===== config.mk =====
export PLATFORM = ihp-sg13g2
export DESIGN_NAME = slicem_ram_writer
export DESIGN_NICKNAME = d
export VERILOG_FILES = /design/src/rtl/slicem_pkg.sv /design/src/rtl/slicem_addr_split.sv /design/src/rtl/slicem_ram_writer.sv
export SDC_FILE = /design/constraint.sdc
export NUM_CORES = 1
export LEC_CHECK = 0
export BUFFER_PORTS_ARGS = -buffer_cell sg13g2_buf_4
export CORE_UTILIZATION = 56
export DETAILED_ROUTE_END_ITERATION = 10
export PLACE_DENSITY = 0.94
export RECOVER_POWER = 100
export SLEW_MARGIN = 20
export SYNTH_ARGS = -nofsm -noshare
export SYNTH_HDL_FRONTEND = slang
export SYNTH_SLANG_ARGS = --single-unit

===== constraint.sdc =====
create_clock -name clk -period 1.4 [get_ports clk]
set_clock_uncertainty 0.05 [all_clocks]
set_input_delay 0.21 -clock clk [delete_from_list [all_inputs] [get_ports clk]]
set_output_delay 0.21 -clock clk [all_outputs]
set_load 0.05 [all_outputs]

===== src/rtl/slicem_pkg.sv =====
// Shared types and geometry helpers for the slicem LUT-RAM write/readback blocks.
package slicem_pkg;

    localparam int S_XX_BASE_DEF = 4;
    localparam int NUM_LUTS_DEF  = 4;
    localparam int MUX_LVLS_DEF  = $clog2(NUM_LUTS_DEF);
    localparam int WORD_W_DEF    = 8;

    // Bit-address width: LUT address bits, one LUT-half select bit, then the LUT mux levels.
    function automatic int calc_addr_w(input int s_xx_base, input int num_luts);
        return s_xx_base + 1 + $clog2(num_luts);
    endfunction

    localparam int ADDR_W_DEF = calc_addr_w(S_XX_BASE_DEF, NUM_LUTS_DEF);

    typedef enum logic [1:0] {
        IDLE  = 2'd0,
        WRITE = 2'd1,
        DONE  = 2'd2
    } wr_state_t;

    typedef struct packed {
        logic [MUX_LVLS_DEF-1:0]  hi;
        logic                     sel;
        logic [S_XX_BASE_DEF-1:0] lo;
    } addr_fields_t;

    // Split a default-geometry bit address into {hi, sel, lo}.
    function automatic addr_fields_t split_addr(input logic [ADDR_W_DEF-1:0] bit_addr);
        return addr_fields_t'(bit_addr);
    endfunction

endpackage


===== src/rtl/slicem_addr_split.sv =====
// Combinational split of a slice bit address into the slice's address ports.
// The low field is replicated into every LUT input slot of luts_in.
module slicem_addr_split
    import slicem_pkg::*;
#(
    parameter int S_XX_BASE = S_XX_BASE_DEF,
    parameter int NUM_LUTS  = NUM_LUTS_DEF,
    parameter int MUX_LVLS  = $clog2(NUM_LUTS),
    parameter int ADDR_W    = S_XX_BASE + 1 + MUX_LVLS
) (
    input  logic [ADDR_W-1:0]               bit_addr,
    output logic [MUX_LVLS-1:0]             higher_order_addr,
    output logic                            write_lut_select,
    output logic [NUM_LUTS*2*S_XX_BASE-1:0] luts_in
);

    assign higher_order_addr = bit_addr[ADDR_W-1 -: MUX_LVLS];
    assign write_lut_select  = bit_addr[S_XX_BASE];
    assign luts_in           = {(NUM_LUTS*2){bit_addr[S_XX_BASE-1:0]}};

endmodule


===== src/rtl/slicem_ram_writer.sv =====
// Serializes word-wide host write requests into the slicem single-bit LUT-RAM
// write protocol, one bit slot per clock, stalling while cfg_busy is high.
//
// state | meaning
// IDLE  | req_ready high; capture request on req_valid
// WRITE | drive one bit slot per non-stalled cycle, WORD_W slots total
// DONE  | schedule the one-cycle done pulse, then back to IDLE
module slicem_ram_writer
    import slicem_pkg::*;
#(
    parameter int S_XX_BASE = S_XX_BASE_DEF,
    parameter int NUM_LUTS  = NUM_LUTS_DEF,
    parameter int MUX_LVLS  = $clog2(NUM_LUTS),
    parameter int WORD_W    = WORD_W_DEF,
    parameter int ADDR_W    = calc_addr_w(S_XX_BASE, NUM_LUTS)
) (
    input  logic                            clk,
    input  logic                            rst_n,
    input  logic                            req_valid,
    output logic                            req_ready,
    input  logic [ADDR_W-1:0]               req_addr,
    input  logic [WORD_W-1:0]               req_data,
    input  logic [WORD_W-1:0]               req_mask,
    input  logic                            cfg_busy,
    output logic                            done,
    output logic                            busy,
    output logic                            data_in,
    output logic                            write_en,
    output logic                            write_lut_select,
    output logic [MUX_LVLS-1:0]             higher_order_addr,
    output logic [NUM_LUTS*2*S_XX_BASE-1:0] luts_in
);

    localparam int IDX_W = (WORD_W > 1) ? $clog2(WORD_W) : 1;
    localparam logic [IDX_W-1:0] IDX_LAST = IDX_W'(WORD_W - 1);

    wr_state_t          state_q, state_d;
    logic [IDX_W-1:0]   idx_q, idx_d;
    logic [ADDR_W-1:0]  cap_addr_q, cap_addr_d;
    logic [WORD_W-1:0]  cap_data_q, cap_data_d;
    logic [WORD_W-1:0]  cap_mask_q, cap_mask_d;
    logic [ADDR_W-1:0]  addr_q, addr_d;
    logic               data_q, data_d;
    logic               wen_q, wen_d;
    logic               done_q, done_d;

    // State, capture and registered slice outputs.
    always_ff @(posedge clk or negedge rst_n) begin
        if (!rst_n) begin
            state_q    <= IDLE;
            idx_q      <= '0;
            cap_addr_q <= '0;
            cap_data_q <= '0;
            cap_mask_q <= '0;
            addr_q     <= '0;
            data_q     <= 1'b0;
            wen_q      <= 1'b0;
            done_q     <= 1'b0;
        end else begin
            state_q    <= state_d;
            idx_q      <= idx_d;
            cap_addr_q <= cap_addr_d;
            cap_data_q <= cap_data_d;
            cap_mask_q <= cap_mask_d;
            addr_q     <= addr_d;
            data_q     <= data_d;
            wen_q      <= wen_d;
            done_q     <= done_d;
        end
    end

    // Next-state and next-output logic; address/data hold unless a slot is driven.
    always_comb begin
        state_d    = state_q;
        idx_d      = idx_q;
        cap_addr_d = cap_addr_q;
        cap_data_d = cap_data_q;
        cap_mask_d = cap_mask_q;
        addr_d     = addr_q;
        data_d     = data_q;
        wen_d      = 1'b0;
        done_d     = 1'b0;
        case (state_q)
            IDLE: begin
                if (req_valid) begin
                    cap_addr_d = req_addr;
                    cap_data_d = req_data;
                    cap_mask_d = req_mask;
                    idx_d      = '0;
                    state_d    = WRITE;
                end
            end
            WRITE: begin
                if (!cfg_busy) begin
                    addr_d = cap_addr_q + ADDR_W'(idx_q);
                    data_d = cap_data_q[idx_q];
                    wen_d  = cap_mask_q[idx_q];
                    if (idx_q == IDX_LAST) begin
                        state_d = DONE;
                    end else begin
                        idx_d = idx_q + 1'b1;
                    end
                end
            end
            DONE: begin
                done_d  = 1'b1;
                state_d = IDLE;
            end
            default: state_d = IDLE;
        endcase
    end

    assign req_ready = (state_q == IDLE);
    assign busy      = (state_q != IDLE);
    assign data_in   = data_q;
    assign write_en  = wen_q;
    assign done      = done_q;

    slicem_addr_split #(
        .S_XX_BASE (S_XX_BASE),
        .NUM_LUTS  (NUM_LUTS),
        .MUX_LVLS  (MUX_LVLS),
        .ADDR_W    (ADDR_W)
    ) u_addr_split (
        .bit_addr          (addr_q),
        .higher_order_addr (higher_order_addr),
        .write_lut_select  (write_lut_select),
        .luts_in           (luts_in)
    );

endmodule


==> results.json, run 1 <==
{
  "synthCells": 174,
  "cts_buffers": 9,
  "vdd_drop_max_v": 0.0128,
  "clkLatencyLatePin_ns": 0.22,
  "gp_congestion": 0.492,
  "slowest_stage": "dfrbpq_1",
  "use_metal4_pct": 0,
  "slew_headroom_pct": 90.6,
  "viasPerCell": 5.82,
  "initial_utilization_pct": 58.8,
  "synth.distinct_cells": 30,
  "cp_num_buf_inv": 1,
  "clkTransAtPathRegs_ns": 0.04,
  "nWellTaps": 0,
  "nFillCells": 274,
  "cts_tree": "built",
  "clock.fmax_ghz": 0.828,
  "worst_slew_pin_slew_ns": 0.235,
  "die_x_microns": 114,
  "post_dp_cell_area_sq_um": 4260,
  "clock-sinks": 38,
  "grt-ovfl-total": 0,
  "grt_max_degree": 9,
  "total_power_uw": 5210,
  "wl_per_cell_microns": 26.0,
  "crit_required_ns": 1.46,
  "io_buffer_count": 66,
  "fin_setup_tns_ns": 0,
  "synth_top_area_cell": "dfrbpq_1",
  "grt_pass1_vias": 1410,
  "synth_top_area_share_pct": 53.6,
  "layout.nets": 261,
  "use_metal2_pct": 16.9,
  "clockBufferDepth": 2,
  "synth_seq_cells": 38,
  "htree_levels": 3,
  "slowest_delay_ns": 0.23,
  "drv_slew": 0,
  "drtPass1Iterations": 4,
  "ioPinCount": 67,
  "insertedDiodeCount": 0,
  "drt_wl_total_microns": 6080,
  "rsz0062_at_grt": "false",
  "cts-root-buf": "buf_4",
  "hold_viol_final": 0,
  "power_density_nw_per_um2": 1270,
  "cp_top_family": "simple AND/OR/NAND/NOR gates",
  "synth.cell_area_sq_um": 3480,
  "gr-usage-metal3_pct": 11.1,
  "post_cts_resized": 0,
  "drive_above_1_share_pct": 17.1,
  "end_kind": "register",
  "setup_viol": 0,
  "path_cells": "nor2b_2 > nand2_1 > buf_1 > or4_1 > nand3_1",
  "hpwlAfterDp_microns": 4940,
  "dieHeight_microns": 114,
  "grt_pass1_wl_microns": 9390,
  "holdWs_ns": 0.114,
  "cts_setup_buffers": 0,
  "grt.total_usage_pct": 6.85,
  "syn_avg_cell_area_sq_um": 20.0,
  "coreArea_sq_um": 5910,
  "num_rows": 20,
  "postLayoutCellArea_sq_um": 4090,
  "crit_fanout": 7,
  "status": "complete, no violations",
  "synth_fp_nets": 201,
  "syn_to_final_growth_pct": 17.6,
  "vias": 1363,
  "startpoint_type": "register",
  "leakage_uw": 0.144,
  "synth_seq_area_share_pct": 53.6,
  "busiest_layer": "Metal2",
  "synth.area.top_cells": "dfrbpq_1, mux2_1, buf_1, mux4_1, nand2_1",
  "cap_violations": 0,
  "drt_iter0_drc": 90,
  "antenna_found_initial": 0,
  "synth.yosys.warnings": 1,
  "hold_buffers": 0,
  "drc": 0,
  "arrival_ns": 1.26,
  "drv_fanout": 0,
  "min_period_ns": 1.21,
  "min_path_type": "input pin to register",
  "crit_type": "register to register",
  "fin_crit_sh_pct": 86.3,
  "ant_nets": 0,
  "synth_flop_cell": "dfrbpq_1",
  "dieArea_sq_um": 12900
}
==> state kept, by name, indices dropped and copies added (netlist names) <==
name        count
state_q         2
write_en        1
data_in         1
addr_q          7
idx_q           3
done            1
cap_mask_q      8
cap_data_q      8
cap_addr_q      7
==> kinds of logic (layout without fill, tap and decap cells) <==
logic type,Yosys count,count (layout),share of synthesized area (%)
compound gates,18,18,5.11
flops,38,38,53.6
buf+inv,41,101,9.97
xor+xnor,5,5,2.09
mux,27,27,16.6
simple gates,45,45,12.7
==> metrics by stage <==
| stage | setup WS (ns) | utilization, % | std cells |
|---|---|---|---|
| floorplan | 0.331 | - | 174 |
| global placement | 0.336 | 72.0 | 223 |
| detailed placement | 0.295 | 72.0 | 223 |
| CTS | 0.276 | 74.4 | 234 |
| global route | 0.0926 | 69.1 | 234 |
| finish | 0.192 | 69.1 | 234 |
==> metal layers <==
metal / vias up / wire length (microns)
Metal5: - / 0
Metal3: 21 / 2800
Metal4: 0 / 101
Metal1: 742 / -
Metal2: 600 / 3180
==> power by group <==
| group | switching [uW] | total [uW] | internal (uW) |
|---|---|---|---|
| Sequential | 269 | 2450 | 2180 |
| Combinational | 1480 | 2280 | 806 |
| Clock | 239 | 478 | 239 |
==> area by class of cell <==
type	instances	area, sq um	share of cell area [%]
inverters	6	32.7	0.799
clock inverters	2	10.9	0.266
clock buffers	9	131	3.20
multi-input cells	95	1260	30.8
repair buffers	84	791	19.4
flip-flops and latches	38	1860	45.5
==> cells in the mapped netlist, drive strengths merged, types with 2 or more instances <==
| library cell | instances |
|---|---|
| nor3 | 2 |
| a221oi | 2 |
| o21ai | 9 |
| a21oi | 5 |
| xnor2 | 4 |
| nand2 | 14 |
| nand4 | 2 |
| or4 | 4 |
| inv | 6 |
| nor2 | 3 |
| nand3 | 9 |
| nor2b | 2 |
| mux4 | 4 |
| a22oi | 2 |
| dfrbpq | 38 |
| buf | 35 |
| and3 | 5 |
| mux2 | 23 |
==> cell usage in the layout (no fill, tap or decap), drive strengths merged <==
cell    instances
buf            93
dfrbpq         38
mux2           23
nand2          14
nand3           9
o21ai           9
inv             8
a21oi           5
and3            5
mux4            4
or4             4
xnor2           4
nor2            3
nor3            2
a22oi           2
nand4           2
a221oi          2
nor2b           2
nand2b          1
or2             1
and2            1
xor2            1
and4            1
==> final timing paths <==
check	slack, ns	depth (start not counted)	from	to
setup / recovery	0.19	5	state_q[0]	addr_q[6]
hold / removal	0.11	2	req_valid	idx_q[2]
setup reg to reg	0.19	5	state_q[0]	addr_q[6]
hold reg to reg	0.23	2	addr_q[0]	addr_q[0]
max in group asynchronous	0.58	3	rst_n	cap_mask_q[0]
min in group asynchronous	0.22	1	rst_n	cap_data_q[7]
Power figures use the tool's default switching activity.
==> run 2: changes to the inputs <==
--- a/config.mk
+++ b/config.mk
@@ -5,10 +5,11 @@
 export SDC_FILE = /design/constraint.sdc
 export NUM_CORES = 1
 export LEC_CHECK = 0
-export BUFFER_PORTS_ARGS = -buffer_cell sg13g2_buf_4
+export BUFFER_PORTS_ARGS = -buffer_cell sg13g2_buf_2
+export CORE_ASPECT_RATIO = 1.25
 export CORE_UTILIZATION = 56
 export DETAILED_ROUTE_END_ITERATION = 10
-export PLACE_DENSITY = 0.94
+export PLACE_DENSITY = 0.95
 export RECOVER_POWER = 100
 export SLEW_MARGIN = 20
 export SYNTH_ARGS = -nofsm -noshare
==> run 2 against run 1 <==
Wire length up 3.0%. Critical path type unchanged. Critical path depth stayed put. Sequential power is essentially flat. Hold slack improved by 0.0093 ns. Global-route usage is essentially flat.
==> results.json, run 2 (synthesis gave the netlist of run 1 again) <==
{
  "regArea_sq_um": 1860,
  "end_kind": "register",
  "drt_wl_total_microns": 6270,
  "drt_iter0_drc": 193,
  "multi_input_area_sq_um": 1260,
  "grt_max_degree": 9,
  "drive_above_1_share_pct": 17.4,
  "drtPass1Iterations": 4,
  "cap_violations": 0,
  "ioPinCount": 67,
  "final_cells": 235,
  "insertedDiodeCount": 0,
  "drv_fanout": 0,
  "clock.fmax_ghz": 0.864,
  "startpoint_type": "register",
  "status": "complete, no violations",
  "hold_buffers": 0,
  "nWellTaps": 0,
  "dieHeight_microns": 123,
  "grt_pass1_vias": 1426,
  "hold_viol_final": 0,
  "vias": 1368,
  "wl_per_cell_microns": 26.7,
  "num_rows": 22,
  "leakage_uw": 0.136,
  "grt.total_usage_pct": 6.85,
  "vdd_drop_max_v": 0.0128,
  "clockBufferDepth": 2,
  "die_x_microns": 105,
  "hpwlAfterDp_microns": 5150,
  "cts-root-buf": "buf_4",
  "grt_pass1_wl_microns": 9690,
  "reg_top3": "cap_data_q (8), cap_mask_q (8)",
  "ant_nets": 0,
  "crit_type": "register to register",
  "slowest_delay_ns": 0.23,
  "cts_tree": "built",
  "io_buffer_count": 66,
  "layout.nets": 262,
  "crit_fanout": 8,
  "drv_slew": 0,
  "crit_required_ns": 1.45,
  "dieArea_sq_um": 13000,
  "post_cts_resized": 0,
  "cts_buffers": 9,
  "htree_levels": 3,
  "placedCellCount": 224,
  "syn_to_final_growth_pct": 14.0,
  "fin_setup_tns_ns": 0,
  "initial_utilization_pct": 59.7,
  "final_common_cell": "buf_1",
  "drc": 0,
  "gp_congestion": 0.489,
  "setup_viol": 0,
  "coreArea_sq_um": 5830,
  "min_path_type": "input pin to register",
  "fin_crit_sh_pct": 82.6,
  "antenna_found_initial": 0,
  "clkLatencyLatePin_ns": 0.22,
  "cts_setup_buffers": 0,
  "path_cells": "nor2b_2 > nand2_2 > buf_1 > or4_1 > nand3_1",
  "final_cell_mix": "buf_1, dfrbpq_1, buf_2, mux2_1, nand2_1",
  "clkTransAtPathRegs_ns": 0.04,
  "grt-ovfl-total": 0,
  "min_period_ns": 1.16,
  "slowest_stage": "dfrbpq_1",
  "viasPerCell": 5.82,
  "arrival_ns": 1.21,
  "power_density_nw_per_um2": 1320,
  "clock-sinks": 38,
  "slew_headroom_pct": 90.7,
  "worst_slew_pin_slew_ns": 0.234,
  "nFillCells": 303,
  "rsz0062_at_grt": "false"
}
==> run 2: routing by layer <==
metal | routed length (microns) | part of all wire (%) | up-vias | track usage, %
Metal1 | - | - | 746 | -
Metal2 | 3380 | 54 | 584 | 18.4
Metal3 | 2660 | 42 | 38 | 9.55
Metal4 | 225 | 3.6 | 0 | 0.359
Metal5 | 0 | 0 | - | 0
==> run 2: final cells by class <==
type,instances,share of cell area [%]
inverters,6,0.824
clock buffers,9,3.30
multi-input cells,95,31.9
repair buffers,85,16.7
flip-flops and latches,38,47.0
clock inverters,2,0.275
==> run 2: worst paths after layout <==
check                            from       endpoint  slack (ns)  depth (start not counted)
min in group asynchronous       rst_n  cap_addr_q[2]        0.22                          1
hold reg to reg             addr_q[2]      addr_q[2]        0.24                          2
setup / recovery           state_q[0]      addr_q[4]        0.24                          5
hold / removal              req_valid       idx_q[2]        0.12                          2
max in group asynchronous       rst_n      addr_q[1]        0.62                          3
setup reg to reg           state_q[0]      addr_q[4]        0.24                          5
==> run 2: stage by stage <==
step / setup WS [ns] / power (uW) / utilization, % / hold slack, ns / area (sq um)
6_report: 0.243 / 5220 / 68.0 / 0.123 / 3960
5_1_grt: 0.152 / 5470 / 68.0 / 0.113 / 3960
4_1_cts: 0.279 / 5390 / 69.4 / 0.119 / 4040
3_5_place_dp: 0.296 / 4920 / 67.0 / 0.226 / 3900
3_3_place_gp: 0.352 / 4810 / 67.0 / 0.219 / 3900
2_1_floorplan: 0.331 / 4390 / - / 0.222 / 3480
==> run 2: report_power, final <==
group	internal, uW	total, uW	switching, uW
Combinational	799	2310	1510
Sequential	2180	2450	270
Clock	239	464	225
Total	3220	5220	2000
==> run 2: worst max-delay path, delay by kind of cell (launching register included) <==
family	cells	cell delay, ns
buffers and inverters	1	0.14
flip-flops	1	0.23
AND/OR/NAND/NOR	4	0.61
==> run 3: changes to the inputs <==
--- a/config.mk
+++ b/config.mk
@@ -7,9 +7,9 @@
 export LEC_CHECK = 0
 export BUFFER_PORTS_ARGS = -buffer_cell sg13g2_buf_2
 export CORE_ASPECT_RATIO = 1.25
-export CORE_UTILIZATION = 56
+export CORE_UTILIZATION = 52
 export DETAILED_ROUTE_END_ITERATION = 10
-export PLACE_DENSITY = 0.95
+export PLACE_DENSITY = 0.93
 export RECOVER_POWER = 100
 export SLEW_MARGIN = 20
 export SYNTH_ARGS = -nofsm -noshare
==> constraint.sdc (replaced) <==
create_clock -name clk -period 1.1 [get_ports clk]
set_clock_uncertainty 0.05 [all_clocks]
set_input_delay 0.165 -clock clk [delete_from_list [all_inputs] [get_ports clk]]
set_output_delay 0.165 -clock clk [all_outputs]
set_load 0.05 [all_outputs]
==> run 3 against run 2 <==
Largest cell class unchanged. Sequential cell count unchanged. Hold slack worse by 0.044 ns. Power up 27%. Highest routed layer unchanged. Final cell count up 2.1%. Critical path type is now register to primary output.
==> results.json, run 3 (synthesis gave the netlist of run 1 again) <==
{
  "status": "complete, no violations",
  "layout.nets": 267,
  "slowest_delay_ns": 0.22,
  "syn_to_final_growth_pct": 15.3,
  "drt_wl_total_microns": 5920,
  "min_from": "req_mask[5]",
  "startpoint_type": "register",
  "slew_headroom_pct": 89.7,
  "io_buffer_count": 66,
  "num_rows": 23,
  "drc": 0,
  "coreArea_sq_um": 6300,
  "insertedDiodeCount": 0,
  "min_path_type": "input pin to register",
  "crit_required_ns": 0.88,
  "vias": 1390,
  "final_cell_mix": "buf_1, dfrbpq_1, buf_2, mux2_1, nand2_1",
  "cap_violations": 0,
  "arrival_ns": 0.81,
  "min_period_ns": 1.02,
  "path_cells": "nor2_2 > buf_2 > inv_1 > buf_2",
  "hpwlAfterDp_microns": 4870,
  "reg2reg_depth": 4,
  "clkTransAtPathRegs_ns": 0.04,
  "antenna_found_initial": 0,
  "rrSetupSlack_ns": 0.10,
  "cp_num_buf_inv": 3,
  "slowest_stage": "dfrbpq_1",
  "clock-sinks": 38,
  "reg2reg_from": "state_q[1]",
  "cts_tree": "built",
  "htree_levels": 3,
  "cts-root-buf": "buf_4",
  "crit_path_frequent_cell": "buf_2",
  "whs_path_depth": 2,
  "crit_fanout": 5,
  "reg_top3": "cap_data_q (8), cap_mask_q (8)",
  "post-route-util_pct": 63.6,
  "clkLatencyLatePin_ns": 0.22,
  "holdWs_ns": 0.0788,
  "grt_max_degree": 9,
  "drtPass1Iterations": 4,
  "nWellTaps": 0,
  "viasPerCell": 5.79,
  "clockBufferDepth": 2,
  "clock.fmax_ghz": 0.980,
  "grt_pass1_vias": 1443,
  "rsz0062_at_grt": "false",
  "grt.total_usage_pct": 6.40,
  "dieHeight_microns": 126,
  "r2r_end": "cap_mask_q[0]",
  "cts_buffers": 9,
  "gp_congestion": 0.579,
  "wl_per_cell_microns": 24.7,
  "setup_viol": 0,
  "drv_slew": 0,
  "fin_setup_tns_ns": 0,
  "crit_type": "register to primary output",
  "grt-ovfl-total": 0,
  "drt_iter0_drc": 68,
  "cp_top_family": "buffers and inverters",
  "drive_above_1_share_pct": 19.2,
  "cts_setup_buffers": 0,
  "worst_slew_pin_slew_ns": 0.257,
  "hold_viol_final": 0,
  "critPathLaunch": "state_q[1]",
  "drv_fanout": 0,
  "dieArea_sq_um": 13700,
  "final_common_cell": "buf_1",
  "ant_nets": 0,
  "die_x_microns": 108,
  "grt_pass1_wl_microns": 9380,
  "vdd_drop_max_v": 0.0127,
  "power_density_nw_per_um2": 1660,
  "total_power_uw": 6650,
  "end_kind": "primary output",
  "ioPinCount": 67,
  "fin_crit_sh_pct": 92.8,
  "initial_utilization_pct": 55.2,
  "leakage_uw": 0.164,
  "hold_end": "cap_mask_q[5]"
}
run 3: worst max-delay path by stage:
| stage | slack [ns] | end | cells past startpoint |
|---|---|---|---|
| 2_1_floorplan | 0.03 | cap_mask_q[6] | 4 |
| 3_3_place_gp | 0.16 | idx_q[0] | 6 |
| 3_5_place_dp | 0.12 | addr_q[6] | 4 |
| 4_1_cts | 0.04 | busy | 4 |
| 5_1_grt | 0.008 | busy | 4 |
| 6_report | 0.08 | busy | 4 |
run 3: where the power goes:
part,switching [uW],internal [uW],total (uW)
Combinational,1910,1050,2960
Clock,298,305,602
Sequential,304,2780,3080
Total,2520,4130,6650
run 3: worst register-to-register path: cells and delay by family, from the launching register on:
family | cells | stage delay (ns)
DFF | 1 | 0.23
buffers and inverters | 1 | 0.22
muxes | 1 | 0.22
and+or+nand+nor | 2 | 0.16
run 3: metrics by stage:
stage | worst slack [ns] | std cells | cell area (sq um)
2_1_floorplan | 0.0309 | 174 | 3480
3_3_place_gp | 0.156 | 229 | 3940
3_5_place_dp | 0.123 | 229 | 3940
4_1_cts | 0.0372 | 240 | 4080
5_1_grt | 0.00770 | 240 | 4010
6_report | 0.0792 | 240 | 4010
run 3: timing repair:
action,4_1_cts,5_1_grt
resized for setup,0,2
endpoints found under the setup margin,0,3
hold buffers,0,0
run 3: area by class of cell:
| cell class | instances | area [sq um] |
|---|---|---|
| Inverter | 6 | 32.7 |
| Sequential cell | 38 | 1860 |
| Timing Repair Buffer | 90 | 704 |
| Fill cell | 346 | 2290 |
| Multi-Input combinational cell | 95 | 1270 |
| Clock buffer | 9 | 131 |
| Clock inverter | 2 | 10.9 |
run 3: per-layer routing:
layer	share of wire (%)	wire, microns	global-route usage, %
Metal5	0	0	0
Metal4	2.7	162	0.0718
Metal3	48	2810	10.1
Metal2	50	2940	16.3
